===== src/rtl/rx_fastshift_ctrl.sv =====
// rx_fastshift_ctrl
// Fast-shift sequencer for the receive shift register.  When the MAC FSM
// reports the end of a short data field, this block strobes the shift
// register enough times to left-align the received bytes and zero-fill the
// unused byte positions.  It then pulses done for one cycle.
//
// The strobe runs at half the clock rate (high, low, high, low...).  setzero
// stays low from the first strobe through the done cycle.  This matters
// because the shift register performs its final delayed shift one cycle
// after the last strobe, and that shift must also load a zero.

module rx_fastshift_ctrl #(
    parameter int SHIFTS_PER_BYTE = 8,
    parameter int MAX_BYTES       = 8
) (
    input  logic       clock,
    input  logic       reset,
    input  logic       start_i,
    input  logic [3:0] dlc_i,
    input  logic       rtr_i,
    input  logic       abort_i,
    output logic       directshift_o,
    output logic       setzero_o,
    output logic       busy_o,
    output logic       done_o
);

    typedef enum logic [1:0] {
        IDLE,
        SHIFT_HI,
        SHIFT_LO,
        DONE
    } state_t;

    state_t     state_q, state_d;
    logic [6:0] count_q, count_d;
    logic       directshift_q, directshift_d;
    logic       setzero_q, setzero_d;
    logic       busy_q, busy_d;
    logic       done_q, done_d;

    logic [3:0] dlcClip;
    int         effBytes;
    int         shiftTotal;
    logic [6:0] shiftLoad;

    // Number of missing-byte shifts for the frame being accepted.
    // Remote frames carry no data.  DLC codes above 8 still mean 8 bytes.
    always_comb begin
        dlcClip = (dlc_i > 4'd8) ? 4'd8 : dlc_i;
        if (rtr_i) begin
            effBytes = 0;
        end else if (int'(dlcClip) > MAX_BYTES) begin
            effBytes = MAX_BYTES;
        end else begin
            effBytes = int'(dlcClip);
        end
        shiftTotal = (MAX_BYTES - effBytes) * SHIFTS_PER_BYTE;
        shiftLoad  = 7'(shiftTotal);
    end

    // Next-state logic.
    // abort cancels the sequence from any state and has priority over start.
    // The counter only decrements while it is nonzero, so it cannot wrap.
    always_comb begin
        state_d = state_q;
        count_d = count_q;
        if (abort_i) begin
            state_d = IDLE;
            count_d = 7'd0;
        end else begin
            unique case (state_q)
                IDLE: begin
                    if (start_i) begin
                        count_d = shiftLoad;
                        state_d = (shiftLoad == 7'd0) ? DONE : SHIFT_HI;
                    end
                end
                SHIFT_HI: begin
                    if (count_q != 7'd0) begin
                        count_d = count_q - 7'd1;
                    end
                    state_d = SHIFT_LO;
                end
                SHIFT_LO: begin
                    state_d = (count_q == 7'd0) ? DONE : SHIFT_HI;
                end
                DONE: begin
                    state_d = IDLE;
                end
                default: begin
                    state_d = IDLE;
                end
            endcase
        end
    end

    // Output decode from the upcoming state.
    // Registering these values makes each output a pure function of the
    // current state.
    always_comb begin
        directshift_d = (state_d == SHIFT_HI);
        setzero_d     = (state_d == IDLE);
        busy_d        = (state_d != IDLE);
        done_d        = (state_d == DONE);
    end

    // State, counter and output registers.
    // The reset is synchronous and active-low.
    always_ff @(posedge clock) begin
        if (!reset) begin
            state_q       <= IDLE;
            count_q       <= 7'd0;
            directshift_q <= 1'b0;
            setzero_q     <= 1'b1;
            busy_q        <= 1'b0;
            done_q        <= 1'b0;
        end else begin
            state_q       <= state_d;
            count_q       <= count_d;
            directshift_q <= directshift_d;
            setzero_q     <= setzero_d;
            busy_q        <= busy_d;
            done_q        <= done_d;
        end
    end

    assign directshift_o = directshift_q;
    assign setzero_o     = setzero_q;
    assign busy_o        = busy_q;
    assign done_o        = done_q;

endmodule


===== config.mk =====
export PLATFORM = ihp-sg13g2
export DESIGN_NAME = rx_fastshift_ctrl
export DESIGN_NICKNAME = d
export VERILOG_FILES = /design/src/rtl/rx_fastshift_ctrl.sv
export SDC_FILE = /design/constraint.sdc
export NUM_CORES = 1
export LEC_CHECK = 0
export BUFFER_PORTS_ARGS = -buffer_cell sg13g2_buf_1
export CAP_MARGIN = 10
export CORE_AREA = 18 18 81 84
export CTS_BUF_LIST = sg13g2_buf_8
export DETAILED_ROUTE_END_ITERATION = 8
export DIE_AREA = 0 0 99 102
export SYNTH_ARGS = -nofsm -noshare
export SYNTH_HDL_FRONTEND = slang
export SYNTH_SLANG_ARGS = --single-unit

===== constraint.sdc =====
create_clock -name clock -period 1.1 [get_ports clock]
set_clock_uncertainty 0.15 [all_clocks]
set_input_delay 0.22 -clock clock [delete_from_list [all_inputs] [get_ports clock]]
set_output_delay 0.22 -clock clock [all_outputs]
set_load 0.01 [all_outputs]

==> results of run 1 <==
-- cells in the mapped netlist, drive strengths merged --
| master | instances |
|---|---|
| and2 | 4 |
| or4 | 1 |
| inv | 5 |
| nand2b | 3 |
| xnor2 | 2 |
| or3 | 2 |
| xor2 | 1 |
| nand2 | 2 |
| nor3 | 3 |
| nor2b | 2 |
| buf | 2 |
| dfrbpq | 13 |
| a22oi | 5 |
| nor2 | 12 |
| o21ai | 7 |
| nand3b | 2 |
| nor4 | 3 |
| or2 | 2 |
| tiehi | 1 |
| a21o | 1 |
| a21oi | 8 |
-- worst max-delay path, cell delays in order, from the launching register on --
cell,delay [ns]
dfrbpq_2,0.18
buf_2,0.07
or4_1,0.25
nor2_2,0.09
a22oi_1,0.08
or2_2,0.15
a21oi_2,0.05
-- through the flow --
step                      util, %  cells  area (µm²)
final                        41.9    123        1680
after global routing         41.9    123        1680
after CTS                    41.0    121        1650
after detailed placement     37.9    113        1520
after global placement       37.9    113        1520
after floorplan                 -     93        1390
-- cell usage in the layout, fill, tap and decap left out, types with 3 or more instances in the layout --
cell      Yosys  routed
a21oi_1       6       5
a21oi_2       2       3
a22oi_1       5       5
and2_1        4       4
buf_1         1      25
buf_2         0       3
buf_8         1       3
dfrbpq_1     13      10
dfrbpq_2      0       3
inv_1         5       6
nand2b_1      3       3
nor2_1       12       9
nor2_2        0       3
o21ai_1       7       7
tiehi         1      13
-- flip-flops by register name (all words and copies together) (netlist names) --
name           count
busy_o             1
count_q            7
directshift_o      1
done_o             1
setzero_o          1
state_q            2
-- routing by layer --
| layer | track usage (%) | wire [µm] | vias to the layer above |
|---|---|---|---|
| Metal1 | - | - | 360 |
| Metal2 | 9.54 | 1280 | 264 |
| Metal3 | 4.61 | 833 | 8 |
| Metal4 | 0 | 46 | 0 |
| Metal5 | 0 | 0 | - |
-- worst paths after layout --
check                                start    endpoint  slack [ns]
worst max-delay path            count_q[2]  count_q[4]       -0.05
worst min-delay path            count_q[6]  count_q[6]        0.18
worst min register to register  count_q[6]  count_q[6]        0.18
worst max register to register  count_q[2]  count_q[4]       -0.05
-- cells by family after synthesis --
kind of cell           Yosys count  share of synthesized area [%]
AO/OA/AOI/OAI                   21                           16.6
XOR/XNOR                         3                           3.34
buffers and inverters            7                           4.46
flip-flops                      13                           48.9
other                            1                          0.557
AND/OR/NAND/NOR                 36                           26.2
-- final cells by class --
type / count / share of cell area [%]
multi-input cells: 60 / 37.6
tie cells: 13 / 5.62
clock buffers: 3 / 4.21
inverters: 5 / 1.62
repair buffers: 28 / 12.4
flip-flops and latches: 13 / 38.2
clock inverters: 1 / 0.324
-- timing repair --
item | 4_1_cts | 5_1_grt
pin swaps | 8 | 5
setup endpoints to repair | 6 | 12
setup buffers | 5 | 2
resized for setup | 7 | 4
-- report_power, final --
part | internal, µW | switching [µW]
clock | 204 | 119
sequential | 656 | 5.96
combinational | 41.6 | 52.1
total | 902 | 177
==> results by group, run 1 <==
Global routing
  • Largest net degree at the start of global routing: 9
  • Vias in the first global route: 622
  • Total track usage: 3.41%
  • Antenna violations before repair: 0
  • Remaining Overflow, GRT: 0
  • First-pass GRT wire length: 3620 µm

Pwr
  • Leakage: 0.149 µW
  • Max VDD drop: 0.00592 V
  • Power per cell area: 642 nW/µm²
  • Overall power after layout: 1080 µW

Timing
  • Tmin final: 1.15 ns
  • Final period util: 105%
  • Max-fanout violation count: 0
  • Highest clock rate: 867 MHz
  • Setup ws final: -0.0534 ns
  • Slew Viols, Final: 0
  • Final-report hold violation count: 0
  • Worst-Margin Slew: 0.161 ns
  • Setup TNS: -0.0690 ns
  • RSZ-0062 raised after global routing: true
  • Fin Hold WS: 0.184 ns
  • Relative slew margins: 93.6%
  • Setup violators final: 2

Clock network
  • CTS max path bufs: 2
  • CTS buffer count: 3
  • Clock-pin slew on the worst setup and hold paths: 0.03 ns
  • Cts-stage hold buffer count: 0
  • TritonCTS clock tree: done
  • H-tree depth: 1
  • Clock Root Buffer: buf_8
  • Clock Latency Late Sink: 0.13 ns
  • Total clock sinks: 13

Logic synthesis
  • Ys Warns: 1
  • Number of synthesized register bits: 13
  • Largest area contributor in the netlist: dfrbpq_1
  • Post-synth cell types: 24
  • Gate Count Post-Synth: 81
  • Sequential-to-total area share from yosys stat: 48.9%
  • Share of the synthesized area in the top cell type: 48.9%
  • Area of the mapped netlist: 1300 µm²
  • Syn avg cell area: 16.1 µm²
  • Synth top area cells: dfrbpq_1, nor2_1, o21ai_1

Detailed routing
  • Drt pass-1 iters: 4
  • # DRC: 0
  • Initial DRC Count: 26
  • Routed vias/inst: 5.14
  • WL/cell: 17.6 µm
  • Post-Route WL: 2160 µm
  • Vias: 632
  • Routed Antenna Nets: 0

Critical path
  • FF-to-FF path depth: 6
  • Crit path launch type: flip-flop
  • Critical Path Fanout Max: 2
  • CP arrival: 1.02 ns
  • Critical Path RT: 0.96 ns
  • CP endpoint kind: flip-flop
  • Critical path class: flip-flop to flip-flop

Status
  • Status: finished with violations
  • Failing checks: negative setup slack

Cells and area
  • Sequential cell area: 642 µm²
  • Area occupied by multi-input gates: 631 µm²
  • Share of cells above drive strength 1: 17.1%
  • # diodes: 0
  • Area Overhead vs Synth: 29.0%
  • Fillers: 265
  • NumNets Final: 133

Die
  • Die X-Extent: 99 µm
  • Ports: 13
  • Initial Util: 32.5%
  • Die Span Y: 102 µm
  • Core Rows: 17
  • TAP cells: 0
  • Core area: 4010 µm²
  • Die area: 10100 µm²

Job
  • Maxcap violations: 0

Placed design
  • Worst slack, placed: -0.0692 ns
  • Final Wtd Congestion: 0.471
  • DP HPWL: 1720 µm
  • Port Buffers: 12

Hold path
  • WHS Path Cells: 2
  • HP Class: flip-flop to flip-flop
No activity file was read; power rests on OpenSTA's default activity.
==> run 2, diff against run 1 <==
- ABC_AREA: default -> 1
- HOLD_SLACK_MARGIN: default -> 0.05
==> run 2 against run 1 <==
Effect of this change:
- the run still ends with negative setup slack unresolved
- hold slack lost 0.012 ns
- largest cell class unchanged
- first-iteration DRC count rose to 2.6 times the previous value
- cell area up 8.4%
- core utilization is 3.5 points higher
- clock-buffer cell count stayed put
- largest power group unchanged
==> results by group, run 2 <==
Critical path
  • Critical Path Fanout Max: 8 (+6)
  • Reg2reg start: count_q[0]
  • Critical path class: flip-flop to flip-flop
  • FF-to-FF path depth: 9 (+3)
  • Register-to-Register Setup Slack: -0.07 ns (-0.02 ns)
  • Reg2reg end: count_q[1]
  • Crit path launch type: flip-flop
  • CP arrival: 1.03 ns (about the same)
  • Critical Path RT: 0.96 ns (about the same)
  • CP endpoint kind: flip-flop

Cells and area
  • Design Area, Final: 1820 µm² (+8.4%)
  • Post-layout instance count excluding filler cells: 153 (+24%)
  • Max FFs per register: 7 (unchanged)
  • Commonest non-fill, non-tap cell in the layout: buf_1
  • Area Overhead vs Synth: 36.6%
  • Share of cells above drive strength 1: 13.7% (-3.3 points)
  • Most frequent cells in the layout: buf_1, inv_1, nand2_1
  • Largest reg by FF count: count_q
  • Largest regs: count_q x7, state_q x2
  • NumNets Final: 163 (+23%)
  • # diodes: 0 (unchanged)
  • Post-layout util: 45.4% (+3.5 points)

Global routing
  • Antenna violations before repair: 0 (unchanged)
  • Vias in the first global route: 701 (+13%)
  • First-pass GRT wire length: 3940 µm (+8.8%)
  • Largest net degree at the start of global routing: 9 (unchanged)
  • Remaining Overflow, GRT: 0 (unchanged)
  • Total track usage: 3.62% (+0.21 points)

Logic synthesis
  • Main synth FF type: dfrbpq_1
  • Synth top cells by count: inv_1, nand2_1, dfrbpq_1
  • Syn avg cell area: 13.6 µm² (-15%)
  • Area of the mapped netlist: 1330 µm² (+2.4%)
  • Sequential-to-total area share from yosys stat: 47.8% (-1.1 points)
  • Post-synth cell types: 19 (-21%)
  • Number of synthesized register bits: 13 (unchanged)
  • Gate Count Post-Synth: 98 (+21%)
  • Ys Warns: 1 (unchanged)
  • Share of the synthesized area in the top cell type: 47.8% (-1.1 points)
  • Largest area contributor in the netlist: dfrbpq_1
  • Synth top area cells: dfrbpq_1, nand2_1, inv_1

Clock network
  • TritonCTS clock tree: done
  • Clock Latency Late Sink: 0.13 ns (about the same)
  • H-tree depth: 1 (unchanged)
  • Total clock sinks: 13 (unchanged)
  • Cts-stage hold buffer count: 0 (unchanged)
  • CTS buffer count: 3 (unchanged)
  • Clock Root Buffer: buf_8
  • CTS max path bufs: 2 (unchanged)
  • Clock-pin slew on the worst setup and hold paths: 0.03 ns (about the same)

Hold path
  • WHS Path Cells: 3 (+1)
  • Hold Path Origin: start_i
  • Min-Delay Endpoint: state_q[0]
  • HP Class: input port to flip-flop

Timing
  • Worst-Margin Slew: 0.208 ns (+0.0479 ns)
  • Final-report hold violation count: 0 (unchanged)
  • Setup violators final: 12 (+10)
  • Highest clock rate: 853 MHz (-1.6%)
  • Relative slew margins: 91.7% (-1.9 points)
  • Setup ws final: -0.0717 ns (-0.0183 ns)
  • Final period util: 107% (+1.7 points)
  • RSZ-0062 raised after global routing: true
  • Tmin final: 1.17 ns (+0.0183 ns)
  • Slew Viols, Final: 0 (unchanged)
  • Max-fanout violation count: 0 (unchanged)

Detailed routing
  • Initial DRC Count: 67 (+160%)
  • WL/cell: 15.1 µm (-14%)
  • Routed Antenna Nets: 0 (unchanged)
  • Post-Route WL: 2310 µm (+7.0%)
  • # DRC: 0 (unchanged)
  • Vias: 718 (+14%)
  • Routed vias/inst: 4.69 (-8.7%)
  • Drt pass-1 iters: 4 (unchanged)

Placed design
  • Placed cells: 143 (+27%)
  • Final Wtd Congestion: 0.456 (-3.0%)
  • Placed cell area: 1670 µm² (+9.5%)
  • DP HPWL: 1860 µm (+8.0%)
  • Worst slack, placed: -0.0706 ns (-0.00138 ns)
  • Port Buffers: 12 (unchanged)

Die
  • Die area: 10100 µm² (unchanged)
  • TAP cells: 0 (unchanged)
  • Core Rows: 17 (unchanged)
  • Core area: 4010 µm² (unchanged)
  • Initial Util: 33.3% (+0.77 points)
  • Ports: 13 (unchanged)
  • Die X-Extent: 99 µm (unchanged)
  • Die Span Y: 102 µm (unchanged)

Pwr
  • Overall power after layout: 1130 µW (+4.6%)
  • Max VDD drop: 0.00620 V (+4.8%)
  • Power per cell area: 620 nW/µm² (-3.6%)
  • Leakage: 0.143 µW (-4.4%)

Job
  • Maxcap violations: 0 (unchanged)

Status
  • Failing checks: negative setup slack
  • Status: finished with violations
run 2: changes by cell type after synthesis, sizes merged, moves of 2 or more:
cell | before | now
xnor2 | 2 | 0
a22oi | 5 | 0
nand3 | 0 | 6
and2 | 4 | 1
nand2 | 2 | 16
a21oi | 8 | 11
or3 | 2 | 0
inv | 5 | 18
buf | 2 | 0
nand4 | 0 | 2
or2 | 2 | 0
nor4 | 3 | 0
run 2: metrics by stage:
step	setup TNS [ns]	hold WS, ns
4_1_cts	-0.665	0.169
6_report	-0.668	0.172
2_1_floorplan	-0.251	0.126
3_3_place_gp	-0.214	0.164
3_5_place_dp	-0.499	0.167
5_1_grt	-1.69	0.218
run 2: cells by family after synthesis:
| kind of cell | after synthesis | share of synthesized area [%] |
|---|---|---|
| AND/OR/NAND/NOR | 47 | 29.8 |
| AO/OA/AOI/OAI | 19 | 14.0 |
| buffers and inverters | 18 | 7.89 |
| flip-flops | 13 | 47.8 |
| other | 1 | 0.544 |
run 2: area by class of cell:
| type | count | area, µm² |
|---|---|---|
| clock buffers | 3 | 70.8 |
| clock inverters | 1 | 5.44 |
| fillers | 258 | 2190 |
| inverters | 18 | 105 |
| multi-input cells | 66 | 619 |
| flip-flops and latches | 13 | 640 |
| tie cells | 13 | 94.3 |
| repair buffers | 39 | 287 |
run 2: worst max-delay path by stage:
stage	slack (ns)	depth (start not counted)	startpoint	endpoint
6_report	-0.07	9	count_q[0]	count_q[1]
5_1_grt	-0.17	9	count_q[1]	count_q[1]
4_1_cts	-0.07	9	count_q[0]	count_q[1]
3_5_place_dp	-0.07	9	count_q[0]	count_q[2]
3_3_place_gp	-0.04	9	count_q[1]	count_q[6]
2_1_floorplan	-0.05	9	count_q[0]	count_q[1]
run 2: repair_timing:
action	CTS	global route
setup buffers	3	3
endpoints found under the hold margin	0	0
setup endpoints to repair	9	12
gates resized for setup	3	5
pin swaps	3	3
run 2: worst max-delay path, cell delays in order, from the launching register on:
cell and delay (ns):
dfrbpq_2 0.19, nor2_2 0.06, nand3_1 0.10, nor2_2 0.08, nand3_1 0.11, inv_2 0.05, a21oi_2 0.14, inv_4 0.06
nand2_2 0.04, a21oi_1 0.07
run 2: power by group:
part | internal (µW) | switching, µW
clock | 204 | 122
combinational | 58.2 | 77.2
sequential | 661 | 6.86
total | 923 | 206
run 2: metal layers:
| layer | global-route usage, % | vias up | share of wire (%) | wire, µm |
|---|---|---|---|---|
| Metal3 | 5.35 | 8 | 37 | 864 |
| Metal4 | 0 | 0 | 1.9 | 44 |
| Metal5 | 0 | - | 0 | 0 |
| Metal2 | 9.54 | 290 | 61 | 1410 |
| Metal1 | - | 420 | - | - |
==> run 3, diff against run 2 <==
- MAX_ROUTING_LAYER: default -> Metal4
- REMOVE_ABC_BUFFERS: default -> 1
==> run 3 against run 2 <==
Effect of this change:
- flip-flop and latch count did not move
- wire length fell by 2.0%
- power fell by 1.2%
- via count fell by 5.3%
- cell area fell by 1.2%
- sequential power barely moved
- clock power fell by 3%
- register-to-register slack improved by 0.02 ns
- non-clock buffer count fell by 3
- the run still ends with negative setup slack unresolved
==> results by group, run 3 (synthesis gave the netlist of run 2 again) <==
Pwr
  • Max VDD drop: 0.00726 V (+17%)
  • Leakage: 0.142 µW (-0.54%)
  • Power per cell area: 619 nW/µm² (about the same)

Global routing
  • Vias in the first global route: 691 (-1.4%)
  • Largest net degree at the start of global routing: 9 (unchanged)
  • First-pass GRT wire length: 4000 µm (+1.5%)
  • Antenna violations before repair: 0 (unchanged)
  • Total track usage: 4.92% (+1.3 points)
  • Remaining Overflow, GRT: 0 (unchanged)

Timing
  • Tmin final: 1.15 ns (-0.0174 ns)
  • Max-fanout violation count: 0 (unchanged)
  • Final-report hold violation count: 0 (unchanged)
  • RSZ-0062 raised after global routing: true
  • Setup violators final: 11 (-1)
  • Highest clock rate: 866 MHz (+1.5%)
  • Setup TNS: -0.416 ns (+0.252 ns)
  • Slew Viols, Final: 0 (unchanged)
  • Worst-Margin Slew: 0.200 ns (-0.00803 ns)
  • Final period util: 105% (-1.6 points)
  • Relative slew margins: 92.0% (+0.32 points)
  • Setup ws final: -0.0543 ns (+0.0174 ns)

Detailed routing
  • Metal2 wire length: 1430 µm (+1.4%)
  • Initial DRC Count: 89 (+33%)
  • Routed vias/inst: 4.53 (-3.4%)
  • WL Metal4: 34 µm (-23%)
  • WL Metal3: 807 µm (-6.6%)
  • Vias: 680 (-5.3%)
  • WL/cell: 15.1 µm (about the same)
  • Routed Antenna Nets: 0 (unchanged)
  • Drt pass-1 iters: 4 (unchanged)
  • Post-Route WL: 2270 µm (-2.0%)
  • # DRC: 0 (unchanged)

Critical path
  • Critical path class: flip-flop to flip-flop
  • Reg2reg start: count_q[0]
  • Critical Path RT: 0.95 ns (about the same)
  • Crit. Startpoint: count_q[0]
  • Crit path launch type: flip-flop
  • Critical Path Fanout Max: 8 (unchanged)
  • CP arrival: 1.01 ns (-0.02 ns)
  • CP endpoint kind: flip-flop

Cells and area
  • Post-layout instance count excluding filler cells: 150 (-2.0%)
  • Largest reg by FF count: count_q
  • Sequential cell area: 640 µm² (unchanged)
  • Fillers: 271 (+5.0%)
  • Area occupied by multi-input gates: 613 µm² (-0.88%)
  • Share of cells above drive strength 1: 13.3% (-0.39 points)
  • Max FFs per register: 7 (unchanged)
  • Largest regs: count_q x7, state_q x2
  • # diodes: 0 (unchanged)
  • Most frequent cells in the layout: buf_1, inv_1, nand2_1
  • Design Area, Final: 1800 µm² (-1.2%)
  • Commonest non-fill, non-tap cell in the layout: buf_1
  • Area Overhead vs Synth: 35.0%
  • NumNets Final: 160 (-1.8%)
  • Post-layout util: 44.9% (-0.54 points)

Job
  • Maxcap violations: 0 (unchanged)

Hold path
  • Hold Path Origin: count_q[6]
  • HP Class: flip-flop to flip-flop

Clock network
  • H-tree depth: 1 (unchanged)
  • Clock Root Buffer: buf_8
  • Total clock sinks: 13 (unchanged)
  • CTS max path bufs: 2 (unchanged)
  • CTS buffer count: 3 (unchanged)
  • TritonCTS clock tree: done
  • Clock Latency Late Sink: 0.13 ns (about the same)
  • Clock-pin slew on the worst setup and hold paths: 0.03 ns (about the same)

Placed design
  • Placed cells: 144 (+0.70%)
  • Port Buffers: 12 (unchanged)
  • DP HPWL: 1910 µm (+3.0%)
  • Worst slack, placed: -0.0575 ns (+0.0131 ns)
  • Final Wtd Congestion: 0.559 (+22%)
  • Placed cell area: 1670 µm² (+0.22%)

Die
  • Initial Util: 33.3% (unchanged)
  • Core Rows: 17 (unchanged)
  • Die area: 10100 µm² (unchanged)
  • Core area: 4010 µm² (unchanged)
  • TAP cells: 0 (unchanged)
  • Ports: 13 (unchanged)
  • Die Span Y: 102 µm (unchanged)
  • Die X-Extent: 99 µm (unchanged)

Status
  • Status: finished with violations
  • Failing checks: negative setup slack
run 3: path summary, 6_finish.rpt:
check                     to  cells after the start  slack, ns
setup / recovery  count_q[3]                      8      -0.05
hold / removal    count_q[6]                      2       0.17
setup reg to reg  count_q[3]                      8      -0.05
hold reg to reg   count_q[6]                      2       0.17
run 3: repair_timing:
action / in CTS / in global routing
gates resized for setup: 3 / 5
setup buffers: 1 / 1
pin swaps: 0 / 4
gates cloned: 0 / 0
endpoints found under the setup margin: 9 / 12
hold buffers: 0 / 0
run 3: critical path, stage by stage, from the launching register on:
cell	delay [ns]
dfrbpq_2	0.18
nor2_2	0.06
nand3_1	0.10
nor2_2	0.07
nand3_1	0.11
inv_2	0.05
a21oi_2	0.13
nand3_1	0.08
nor2b_1	0.10
run 3: stage by stage:
step	power, µW	hold WS [ns]
4_1_cts	1120	0.179
5_1_grt	1170	0.200
6_report	1110	0.175
3_3_place_gp	795	0.163
3_5_place_dp	797	0.170
2_1_floorplan	749	0.136
run 3: layer usage:
| layer | up-vias | track usage (%) | share of wire, % |
|---|---|---|---|
| Metal5 | - | - | 0 |
| Metal1 | 413 | - | - |
| Metal2 | 259 | 9.59 | 63 |
| Metal4 | 0 | 0 | 1.5 |
| Metal3 | 8 | 5.13 | 36 |
run 3: layout make-up:
class,instances,area share (%)
Clock buffer,3,3.93
Timing Repair Buffer,36,15.0
Sequential cell,13,35.6
Clock inverter,1,0.302
Tie cell,13,5.24
Multi-Input combinational cell,66,34.1
Inverter,18,5.85
run 3: report_power, final:
| part | switching [µW] | internal [µW] |
|---|---|---|
| Sequential | 6.72 | 661 |
| Combinational | 75.4 | 56.8 |
| Clock | 111 | 204 |
